## config.mk

```make
export PLATFORM = asap7
export DESIGN_NAME = cordic_gain_comp
export DESIGN_NICKNAME = d
export VERILOG_FILES = /design/src/rtl/cordic_pkg.sv /design/src/rtl/cordic_gain_lane.sv /design/src/rtl/cordic_gain_comp.sv
export SDC_FILE = /design/constraint.sdc
export NUM_CORES = 1
export LEC_CHECK = 0
export ABC_AREA = 1
export BUFFER_PORTS_ARGS = -buffer_cell BUFx3_ASAP7_75t_R
export CAP_MARGIN = 20
export CORE_UTILIZATION = 28
export CORNER = WC
export DETAILED_ROUTE_END_ITERATION = 10
export PLACE_DENSITY = 0.52
export RECOVER_POWER = 100
export SETUP_SLACK_MARGIN = 30.0
export SLEW_MARGIN = 20
export SYNTH_ARGS = -nofsm -noshare
export SYNTH_HDL_FRONTEND = slang
export SYNTH_SLANG_ARGS = --single-unit
```

## constraint.sdc

```tcl
# times in ps, capacitances in fF
create_clock -name clock -period 1140 [get_ports clock]
set_input_delay 57 -clock clock [delete_from_list [all_inputs] [get_ports clock]]
set_output_delay 57 -clock clock [all_outputs]
set_load 5 [all_outputs]
```

## src/rtl/cordic_pkg.sv

```systemverilog
// Shared definitions for the CORDIC gain-compensation stage: default lane
// geometry, the packed {x, y} lane layout and the controller state encoding.
package cordic_pkg;

  localparam int LANE_W     = 16;
  localparam int K_COEF_DEF = 19898;
  localparam int FRAC_DEF   = 15;

  // Lane slot inside the packed word: x occupies the upper half.
  localparam int X_LANE = 1;
  localparam int Y_LANE = 0;

  typedef enum logic [1:0] {
    IDLE,
    MUL,
    DONE
  } state_t;

  function automatic logic [2*LANE_W-1:0] pack_xy(input logic [LANE_W-1:0] x,
                                                  input logic [LANE_W-1:0] y);
    return {x, y};
  endfunction

endpackage

```

## src/rtl/cordic_gain_lane.sv

```systemverilog
// One lane of the gain compensator: bit-serial shift-add multiply by K_COEF,
// then round half toward +inf and saturate back to WIDTH bits.
import cordic_pkg::*;

module cordic_gain_lane #(
  parameter int          WIDTH  = LANE_W,
  parameter int unsigned K_COEF = K_COEF_DEF,
  parameter int          FRAC   = FRAC_DEF,
  parameter int          CW     = $clog2(WIDTH)
) (
  input  logic             clock,
  input  logic             reset_n,
  input  logic             load,
  input  logic             step,
  input  logic             last,
  input  logic [CW-1:0]    bit_idx,
  input  logic [WIDTH-1:0] din,
  output logic [WIDTH-1:0] dout
);

  localparam int AW = WIDTH + FRAC + 2;
  localparam logic [WIDTH-1:0]     K_BITS = WIDTH'(K_COEF);
  localparam logic signed [AW-1:0] HALF   = AW'(2 ** (FRAC - 1));
  localparam logic signed [AW-1:0] MAX_V  = AW'(2 ** (WIDTH - 1) - 1);
  localparam logic signed [AW-1:0] MIN_V  = ~MAX_V;

  logic signed [AW-1:0] op_p0;
  logic signed [AW-1:0] acc_p1;
  logic signed [AW-1:0] term;
  logic signed [AW-1:0] acc_next;
  logic [WIDTH-1:0]     res_p2;

  function automatic logic signed [AW-1:0] round_half_up(input logic signed [AW-1:0] p);
    return (p + HALF) >>> FRAC;
  endfunction

  function automatic logic [WIDTH-1:0] saturate(input logic signed [AW-1:0] r);
    logic signed [AW-1:0] c;
    if (r > MAX_V)      c = MAX_V;
    else if (r < MIN_V) c = MIN_V;
    else                c = r;
    return c[WIDTH-1:0];
  endfunction

  always_comb begin
    term = '0;
    if (K_BITS[bit_idx]) term = op_p0 <<< bit_idx;
    acc_next = acc_p1 + term;
  end

  always_ff @(posedge clock or negedge reset_n) begin
    if (!reset_n) begin
      op_p0  <= '0;
      acc_p1 <= '0;
      res_p2 <= '0;
    end else begin
      // p0: operand capture / p1: partial-product accumulation
      if (load) begin
        op_p0  <= {{(AW-WIDTH){din[WIDTH-1]}}, din};
        acc_p1 <= '0;
      end else if (step) begin
        acc_p1 <= acc_next;
      end
      // p2: the final partial product is folded in before rounding
      if (step && last) res_p2 <= saturate(round_half_up(acc_next));
    end
  end

  assign dout = res_p2;

endmodule

```

## src/rtl/cordic_gain_comp.sv

```systemverilog
// CORDIC gain compensation: scales both packed lanes by K with a shared
// WIDTH-cycle bit-serial controller and a valid/ready handshake on each side.
import cordic_pkg::*;

module cordic_gain_comp #(
  parameter int          WIDTH  = LANE_W,
  parameter int unsigned K_COEF = K_COEF_DEF,
  parameter int          FRAC   = FRAC_DEF
) (
  input  logic               clock,
  input  logic               reset_n,
  input  logic [2*WIDTH-1:0] in_data,
  input  logic               in_valid,
  output logic               in_ready,
  output logic [2*WIDTH-1:0] out_data,
  output logic               out_valid,
  input  logic               out_ready
);

  localparam int CW = $clog2(WIDTH);

  state_t        state;
  state_t        state_nxt;
  logic [CW-1:0] cnt;
  logic          accept;
  logic          step;
  logic          last;

  assign accept = in_valid && in_ready;
  assign step   = (state == MUL);
  assign last   = (cnt == CW'(WIDTH - 1));

  always_ff @(posedge clock or negedge reset_n) begin
    if (!reset_n) state <= IDLE;
    else          state <= state_nxt;
  end

  always_comb begin
    state_nxt = state;
    in_ready  = 1'b0;
    out_valid = 1'b0;
    case (state)
      IDLE: begin
        in_ready = 1'b1;
        if (in_valid) state_nxt = MUL;
      end
      MUL: begin
        if (last) state_nxt = DONE;
      end
      DONE: begin
        out_valid = 1'b1;
        if (out_ready) state_nxt = IDLE;
      end
      default: state_nxt = IDLE;
    endcase
  end

  always_ff @(posedge clock or negedge reset_n) begin
    if (!reset_n)    cnt <= '0;
    else if (accept) cnt <= '0;
    else if (step)   cnt <= cnt + CW'(1);
  end

  cordic_gain_lane #(
    .WIDTH(WIDTH), .K_COEF(K_COEF), .FRAC(FRAC), .CW(CW)
  ) u_lane_x (
    .clock   (clock),
    .reset_n (reset_n),
    .load    (accept),
    .step    (step),
    .last    (last),
    .bit_idx (cnt),
    .din     (in_data[X_LANE*WIDTH +: WIDTH]),
    .dout    (out_data[X_LANE*WIDTH +: WIDTH])
  );

  cordic_gain_lane #(
    .WIDTH(WIDTH), .K_COEF(K_COEF), .FRAC(FRAC), .CW(CW)
  ) u_lane_y (
    .clock   (clock),
    .reset_n (reset_n),
    .load    (accept),
    .step    (step),
    .last    (last),
    .bit_idx (cnt),
    .din     (in_data[Y_LANE*WIDTH +: WIDTH]),
    .dout    (out_data[Y_LANE*WIDTH +: WIDTH])
  );

endmodule

```

==> out/metrics.yaml, run 1 <==
route:
  routed_wl_um: 6590
  route.m3.wl_um: 3010
  wl_m4_um: 471
  drt_iter0_markers: 301
  vias_per_cell: 7.10
  vias: 20000
  drtPass1Iterations: 4
  wl_per_cell_um: 2.33
  drt-m2-wl_um: 3020
  postRouteAntennaNets: 0
  remaining_drc_errors: 0
clocking:
  clockBufferDepth: 2
  cts_tree: "built"
  cts_sinks: 134
  cts-root-buf: "BUFx8"
  clk_latency_ps: 119
  cts_made_buffers: 17
  htreeDepth: 4
  clkTransAtPathRegs_ps: 19
layout:
  nNetsFinal: 2563
  fill_cells: 4501
  antenna_cells: 0
  layout-area-overhead-vs-synth_pct: 9.52
  final_cell_mix: "INVx1, NOR2x1, OAI21x1"
  post-route-util: 0.310
  layout_commonest_cell: "INVx1"
  drive_gt1_frac: 0.187
worst_setup_path:
  slowest_delay_ps: 103
  r2r-end: "u_lane_y.dout[0]"
  r2r_start: "cnt[0]"
  crit_start: "cnt[0]"
  setup.worst_path.class: "register to register"
  startpoint_type: "register"
  critPathCaptureType: "register"
  r2r_cells: 23
  ff2ff_setup_slack_ps: 58
  crit_chain: "BUFx2, BUFx3, NOR2x1, OAI21x1, AOI21x1, OAI21x1, AOI21x1, XOR2x2, NAND2x1, NOR2x1, AOI21x1, NAND3x1, NAND2x1, NAND2x1, NOR2x1, NAND3x2, NOR2x2, NAND2x1, OAI21x1, NAND2x2, AOI21x1, BUFx4f, AOI21x1"
  crit_required_ps: 1221
  cp-endpoint: "u_lane_y.dout[0]"
  crit_path_top_delay_cell: "DFFASRHQNx1"
  cp.arrival_ps: 1163
  cp_max_fo: 15
  critical_path.most_common_cell: "AOI21x1"
floorplanning:
  core-area_um2: 939
  initial_core_util: 0.283
  die_area_um2: 1080
  num_rows: 113
  die_x_um: 32.8
  num_io_pins: 70
  die_height_um: 32.8
timing:
  tightest_slew_ps: 455
  rsz0062_at_grt: "no"
  slew_headroom: -0.422
  finalClockSkew_ps: 8.83
  tns_ps: 0
  max_freq_ghz: 0.924
  slew_violations: 60
  report.final.hold_viol_count: 0
  setup_ws_ps: 58.2
  setup_viol: 0
  finalCritPeriodShare: 0.949
  whs_ps: 19.0
  fin_crit_ps: 1082
placement:
  gp_congestion: 0.606
  dp_hpwl_um: 5380
  numPortBuffers: 69
  post-place-ws_ps: 2.75
global_routing:
  grt_overflow_total: 0
  grt_pass1_vias: 17900
  grt_pass1_wl_um: 10100
  grt_max_degree: 68
  gr-usage-all-layers: 0.0745
logic_synthesis:
  ys_ff_latch: 134
  synthArstFlopShare: 1.00
  avgSynthCellArea_um2: 0.115
  synth_flop_cell: "DFFASRHQNx1"
  yosys_warnings: 1
  ys_seq_area_frac: 0.191
  syn-cell-area_um2: 266
  ys_types: 42
  synth_cells: 2312
outcome:
  violations: "slew limit"
  status: "complete, but fails checks"
min_path:
  min_path_type: "primary input to register"
run:
  cap_violations: 0
[repair_timing]
item / 4_1_cts / 5_1_grt
hold endpoints to repair: 92 / 10
pin swaps: 3 / 8
hold buffers: 68 / 1
gates cloned: 0 / 1
endpoints found under the setup margin: 30 / 30
setup buffers: 4 / 13
[per-stage QoR]
step	instance area [um^2]	std cells
CTS	289	2805
finish	291	2823
global route	291	2823
floorplan	272	2445
detailed placement	277	2701
global placement	277	2701
[routing by layer]
metal	track usage	part of all wire
M7	0	0
M6	0	0
M5	0.0127	0.012
M4	0.0147	0.072
M3	0.137	0.46
M2	0.200	0.46
[area by class of cell]
| cell class | instances | area, um^2 | area share |
|---|---|---|---|
| timing repair buffer | 204 | 16.6 | 0.0570 |
| tap | 283 | 8.25 | 0.0284 |
| tie | 134 | 5.86 | 0.0201 |
| multi-input combinational | 1686 | 187 | 0.643 |
| clock inverter | 10 | 0.860 | 0.00296 |
| clock buffer | 22 | 6.01 | 0.0206 |
| sequential | 134 | 50.8 | 0.175 |
| inverter | 350 | 15.6 | 0.0537 |
[flip-flops by register name (all words and copies together), names as in the netlist]
register / flops
u_lane_y.acc_p1: 32
u_lane_y.op_p0: 16
state: 2
u_lane_x.op_p0: 16
cnt: 4
u_lane_y.dout: 16
u_lane_x.dout: 16
u_lane_x.acc_p1: 32
[cell usage after synthesis (4+ instances only)]
cell | number | share of area
AND2x2 | 44 | 0.014
AND3x1 | 13 | 0.0043
AO21x1 | 85 | 0.028
AO32x1 | 59 | 0.026
AOI21x1 | 273 | 0.12
BUFx2 | 94 | 0.026
BUFx3 | 12 | 0.0040
BUFx4f | 7 | 0.0031
BUFx5 | 4 | 0.0018
BUFx6f | 16 | 0.0088
DFFASRHQNx1 | 134 | 0.19
INVx1 | 340 | 0.056
INVx2 | 8 | 0.0018
NAND2x1 | 292 | 0.096
NAND2x2 | 14 | 0.0077
NAND3x1 | 79 | 0.048
NOR2x1 | 313 | 0.10
NOR2x2 | 10 | 0.0055
NOR3x1 | 31 | 0.019
OA21x2 | 16 | 0.0061
OAI21x1 | 309 | 0.14
OAI22x1 | 4 | 0.0022
OR2x2 | 6 | 0.0020
XNOR2x2 | 6 | 0.0036
XOR2x2 | 112 | 0.068
[how the worst min path moves through the flow]
stage	from	slack [ps]	to	cells after the start
global route	in_data[28]	10	u_lane_x.op_p0[12]	4
CTS	reset_n	2	u_lane_y.acc_p1[4]	3
finish	in_data[28]	19	u_lane_x.op_p0[12]	4
global placement	reset_n	83	u_lane_y.acc_p1[4]	1
floorplan	reset_n	29	cnt[0]	0
detailed placement	reset_n	83	u_lane_y.acc_p1[4]	1
[worst max-delay path, delay by kind of cell (launching register included)]
kind	cells	cell delay, ps
AOI/OAI and AO/OA	8	248
and+or+nand+nor	11	441
DFF	1	103
xor gates and xnor gates	1	73
buffers and inverters	3	167
[cells by family after synthesis]
| family | after synthesis | share of synthesized area |
|---|---|---|
| flops | 134 | 0.191 |
| xor+xnor | 118 | 0.0712 |
| fa+ha+maj | 2 | 0.000988 |
| other cells | 1 | 0.000165 |
| buf+inv | 492 | 0.108 |
| simple gates | 809 | 0.304 |
| compound gates | 756 | 0.325 |
Power of run 1 is left out: the tool's default activity adds up to more than one toggle a clock period on the data nets, which glitch-free logic cannot reach.
==> inputs of run 2 (changes only) <==
--- a/config.mk
+++ b/config.mk
@@ -11,6 +11,7 @@
 export CORE_UTILIZATION = 28
 export CORNER = WC
 export DETAILED_ROUTE_END_ITERATION = 10
+export GPL_TIMING_DRIVEN = 0
 export PLACE_DENSITY = 0.52
 export RECOVER_POWER = 100
 export SETUP_SLACK_MARGIN = 30.0
==> out/metrics.yaml, run 2 (synthesis results as in run 1) <==
placement:
  numPortBuffers: 69  # unchanged
  post-place-ws_ps: 5.76  # was 2.75 ps
  gp_congestion: 0.596  # was 0.606
  dp_hpwl_um: 5900  # was 5380 um
  postPlaceCellArea_um2: 287  # was 277 um^2
layout:
  layout-area-overhead-vs-synth_pct: 13.4  # was 9.52%
  final_cell_mix: "INVx1, OAI21x1, NOR2x1"  # was INVx1, NOR2x1, OAI21x1
  fill_cells: 4793  # was 4,501
  final_area_um2: 301  # was 291 um^2
  layout_commonest_cell: "INVx1"  # unchanged
  drive_gt1_frac: 0.224  # was 0.187
  antenna_cells: 0  # unchanged
  largestRegisters: "u_lane_x.acc_p1 x32, u_lane_y.acc_p1 x32"  # unchanged
  nNetsFinal: 2671  # was 2,563
min_path:
  min_path_type: "primary input to register"  # unchanged
route:
  wl_per_cell_um: 2.39  # was 2.33 um
  remaining_drc_errors: 0  # unchanged
  vias: 20300  # was 20,000
  drt_iter0_markers: 245  # was 301
  drtPass1Iterations: 4  # unchanged
  vias_per_cell: 6.92  # was 7.10
  postRouteAntennaNets: 0  # unchanged
  routed_wl_um: 7000  # was 6590 um
floorplanning:
  num_io_pins: 70  # unchanged
  initial_core_util: 0.283  # unchanged
  die_height_um: 32.8  # unchanged
  core-area_um2: 939  # unchanged
  die_x_um: 32.8  # unchanged
  die_area_um2: 1080  # unchanged
  num_rows: 113  # unchanged
clocking:
  clk_latency_ps: 122  # was 119 ps
  clkTransAtPathRegs_ps: 20  # was 19 ps
  cts_tree: "built"  # unchanged
  cts_made_buffers: 17  # unchanged
  htreeDepth: 4  # unchanged
  clockBufferDepth: 2  # unchanged
  cts_sinks: 134  # unchanged
  cts-root-buf: "BUFx8"  # unchanged
timing:
  fin_crit_ps: 1074  # was 1082 ps
  rsz0062_at_grt: "no"  # unchanged
  tns_ps: 0  # unchanged
  finalClockSkew_ps: 13.2  # was 8.83 ps
  report.final.hold_viol_count: 0  # unchanged
  max_freq_ghz: 0.931  # was 0.924 GHz
  finalCritPeriodShare: 0.942  # was 0.949
  slew_violations: 95  # was 60
  tightest_slew_ps: 381  # was 455 ps
  setup_ws_ps: 65.7  # was 58.2 ps
  setup_viol: 0  # unchanged
  slew_headroom: -0.192  # was -0.422
worst_setup_path:
  cp_max_fo: 10  # was 15
  cp.arrival_ps: 1156  # was 1163 ps
  critPathCaptureType: "register"  # unchanged
  startpoint_type: "register"  # unchanged
  setup.worst_path.class: "register to register"  # unchanged
  crit_required_ps: 1222  # was 1221 ps
global_routing:
  gr-usage-all-layers: 0.0789  # was 0.0745
  grt_pass1_wl_um: 10400  # was 10,100 um
  grt_pass1_vias: 17600  # was 17,900
  grt_overflow_total: 0  # unchanged
  grt_max_degree: 50  # was 68
outcome:
  status: "complete, but fails checks"  # unchanged
  violations: "slew limit"  # unchanged
run:
  cap_violations: 0  # unchanged
run 2: cell count changes in the layout (fill, tap and decap cells not counted), sizes merged:
cell,before,now
INV,360,359
BUF,226,336
NAND2,307,306
run 2: critical path, cell delays in order, from the launching register on:
cell	delay, ps
DFFASRHQNx1	110
BUFx2	47
AND2x4	31
NOR2x2	17
BUFx2	67
BUFx4f	65
OAI21x1	38
XOR2x2	71
NOR2x1	32
AOI21x1	38
INVx1	38
NAND3x2	45
INVx1	24
OAI21x1	23
NAND2x1	29
NAND2x1	38
NOR2x2	35
NAND3x1	47
NOR3x1	54
NAND2x1	30
NAND2x1	18
NAND2x1	27
NAND2x2	30
BUFx6f	45
AOI21x1	19
run 2: metal layers:
layer | GRT usage | vias to the layer above | wire length, um
M1 | - | 7983 | -
M7 | 0 | - | 0
M3 | 0.147 | 733 | 3200
M5 | 0.0119 | 0 | 74
M4 | 0.0173 | 50 | 473
M2 | 0.209 | 11500 | 3250
M6 | 0 | 0 | 0
run 2: repair_timing:
item                                   CTS  global route
endpoints found under the hold margin   75             0
setup endpoints to repair               20            20
pin swaps                                2            14
hold buffers                            69             0
setup buffers                            3            28
run 2: cell type report:
cell class | instances | area, um^2 | share of cell area
Timing Repair Buffer | 171 | 13.2 | 0.0437
Tap cell | 283 | 8.25 | 0.0274
Sequential cell | 134 | 50.8 | 0.169
Clock buffer | 23 | 6.08 | 0.0202
Tie cell | 134 | 5.86 | 0.0194
Inverter | 350 | 15.5 | 0.0516
Multi-Input combinational cell | 1685 | 188 | 0.623
Clock inverter | 9 | 0.831 | 0.00276
Buffer | 142 | 13.2 | 0.0437
run 2: through the flow:
| step | instances | hold WS, ps | util |
|---|---|---|---|
| floorplan | 2445 | 28.8 | - |
| global route | 2931 | 10.4 | 0.321 |
| global placement | 2797 | 85.8 | 0.304 |
| finish | 2931 | 14.7 | 0.321 |
| detailed placement | 2799 | 77.0 | 0.305 |
| CTS | 2903 | 7.42 | 0.319 |
run 2: worst paths after layout:
path / start / endpoint / slack (ps) / cells past startpoint
worst max register to register: cnt[0] / u_lane_x.dout[11] / 66 / 24
max in group asynchronous: reset_n / u_lane_x.dout[3] / 729 / 5
min in group asynchronous: reset_n / u_lane_y.acc_p1[14] / 74 / 4
worst max-delay path: cnt[0] / u_lane_x.dout[11] / 66 / 24
worst min-delay path: in_data[31] / u_lane_x.op_p0[15] / 15 / 4
worst min register to register: u_lane_x.dout[15] / u_lane_x.dout[15] / 84 / 1
Power of run 2 is left out for the same reason.
==> inputs of run 3 (changes only) <==
--- a/config.mk
+++ b/config.mk
@@ -12,9 +12,10 @@
 export CORNER = WC
 export DETAILED_ROUTE_END_ITERATION = 10
 export GPL_TIMING_DRIVEN = 0
-export PLACE_DENSITY = 0.52
+export PLACE_DENSITY_LB_ADDON = 0.05
 export RECOVER_POWER = 100
 export SETUP_SLACK_MARGIN = 30.0
+export SKIP_LAST_GASP = 1
 export SLEW_MARGIN = 20
 export SYNTH_ARGS = -nofsm -noshare
 export SYNTH_HDL_FRONTEND = slang
==> out/metrics.yaml, run 3 (synthesis results as in run 1) <==
worst_setup_path:
  setup.worst_path.class: "register to register"  # unchanged
  critPathCaptureType: "register"  # unchanged
  startpoint_type: "register"  # unchanged
  cp_max_fo: 10  # unchanged
  r2r_cells: 26  # was 24
  crit_required_ps: 1227  # was 1222 ps
  cp.arrival_ps: 1167  # was 1156 ps
placement:
  numPortBuffers: 69  # unchanged
  gp_congestion: 0.599  # was 0.596
  dp_hpwl_um: 6620  # was 5900 um
layout:
  final-seq-area_um2: 50.8  # unchanged
  antenna_cells: 0  # unchanged
  drive_gt1_frac: 0.232  # was 0.224
  final_cell_mix: "INVx1, OAI21x1, NOR2x1"  # unchanged
  layout-area-overhead-vs-synth_pct: 14.0  # was 13.4%
  fill_cells: 4792  # was 4,793
  multi_input_area_um2: 189  # was 188 um^2
  layout_commonest_cell: "INVx1"  # unchanged
  post-route-util: 0.323  # was 0.321
  largestRegisters: "u_lane_x.acc_p1 x32, u_lane_y.acc_p1 x32"  # unchanged
  nNetsFinal: 2674  # was 2,671
floorplanning:
  num_io_pins: 70  # unchanged
  die_x_um: 32.8  # unchanged
  initial_core_util: 0.283  # unchanged
  die_area_um2: 1080  # unchanged
  die_height_um: 32.8  # unchanged
  core-area_um2: 939  # unchanged
  num_rows: 113  # unchanged
timing:
  tightest_slew_ps: 399  # was 381 ps
  finalClockSkew_ps: 9.68  # was 13.2 ps
  tns_ps: 0  # unchanged
  setup_viol: 0  # unchanged
  finalCritPeriodShare: 0.947  # was 0.942
  rsz0062_at_grt: "yes"  # was no
  report.final.hold_viol_count: 0  # unchanged
  max_freq_ghz: 0.926  # was 0.931 GHz
  slew_violations: 104  # was 95
  slew_headroom: -0.248  # was -0.192
  fin_crit_ps: 1080  # was 1074 ps
route:
  drtPass1Iterations: 4  # unchanged
  vias_per_cell: 7.03  # was 6.92
  routed_wl_um: 7940  # was 7000 um
  drt_iter0_markers: 314  # was 245
  remaining_drc_errors: 0  # unchanged
  wl_per_cell_um: 2.71  # was 2.39 um
  vias: 20600  # was 20,300
  postRouteAntennaNets: 0  # unchanged
clocking:
  clk_latency_ps: 123  # was 122 ps
  clkTransAtPathRegs_ps: 20  # about the same
  cts_tree: "built"  # unchanged
  cts_made_buffers: 17  # unchanged
  cts-root-buf: "BUFx8"  # unchanged
  cts_sinks: 134  # unchanged
  htreeDepth: 4  # unchanged
  clockBufferDepth: 2  # unchanged
global_routing:
  grt_max_degree: 54  # was 50
  grt_pass1_vias: 18500  # was 17,600
  gr-usage-all-layers: 0.0898  # was 0.0789
  grt_overflow_total: 0  # unchanged
  grt_pass1_wl_um: 11600  # was 10,400 um
min_path:
  min_path_cells: 4  # unchanged
  min_path_type: "primary input to register"  # unchanged
outcome:
  status: "complete, but fails checks"  # unchanged
  violations: "slew limit"  # unchanged
run:
  cap_violations: 0  # unchanged
==> run 3: final timing paths <==
kind,slack [ps],end,from
worst min register to register,84,u_lane_x.dout[15],u_lane_x.dout[15]
worst min-delay path,16,u_lane_y.op_p0[4],in_data[4]
worst max register to register,60,u_lane_y.dout[3],cnt[0]
min in group asynchronous,75,u_lane_y.acc_p1[6],reset_n
max in group asynchronous,923,u_lane_x.acc_p1[16],reset_n
worst max-delay path,60,u_lane_y.dout[3],cnt[0]
==> run 3: layout make-up <==
| cell class | count | share of cell area |
|---|---|---|
| Tap cell | 283 | 0.0272 |
| Tie cell | 134 | 0.0193 |
| Inverter | 350 | 0.0514 |
| Clock buffer | 22 | 0.0203 |
| Timing Repair Buffer | 174 | 0.0443 |
| Sequential cell | 134 | 0.168 |
| Multi-Input combinational cell | 1685 | 0.623 |
| Buffer | 142 | 0.0442 |
| Clock inverter | 9 | 0.00269 |
==> run 3: timing repair <==
action,CTS,global route
cloned,0,1
endpoints found under the hold margin,109,0
pin swaps,2,29
endpoints found under the setup margin,25,30
setup buffers,5,28
hold buffers,69,0
==> run 3: metrics by stage <==
stage	hold WS (ps)	cell area (um^2)	instances	setup WS, ps
after detailed placement	64.3	287	2799	-25.2
after CTS	3.09	300	2904	31.4
after global routing	5.12	303	2933	15.3
final	15.8	303	2933	59.9
after global placement	84.2	286	2797	-26.1
after floorplan	28.8	272	2445	145
==> run 3: metal layers <==
layer  GRT usage  wire [um]  up-vias  share of wire
M7             0          0        -              0
M6             0          0        0              0
M5        0.0115         63        0         0.0079
M4        0.0197        394       42          0.050
M3         0.172       3750      679           0.47
M2         0.233       3730    11900           0.47
M1             -          -     7985              -
==> run 3: critical path, cell delays in order, from the launching register on <==
cell and delay [ps]:
DFFASRHQNx1 84, BUFx2 50, INVx2 30, BUFx4f 50
NOR2x1 33, OAI21x1 50, NOR2x1 41, OAI21x1 35
AOI21x1 39, XOR2x2 70, NOR2x1 40, NAND2x1 40
NOR2x1 40, OAI21x1 32, NAND3x1 38, NAND2x2 40
AOI21x1 38, NAND2x1 32, NOR2x1 34, NAND2x2 34
INVx1 27, NAND2x1 23, NAND2x1 17, NAND2x1 24
AOI21x1 27, BUFx6f 45, AOI21x1 21
Power of run 3 is left out for the same reason.
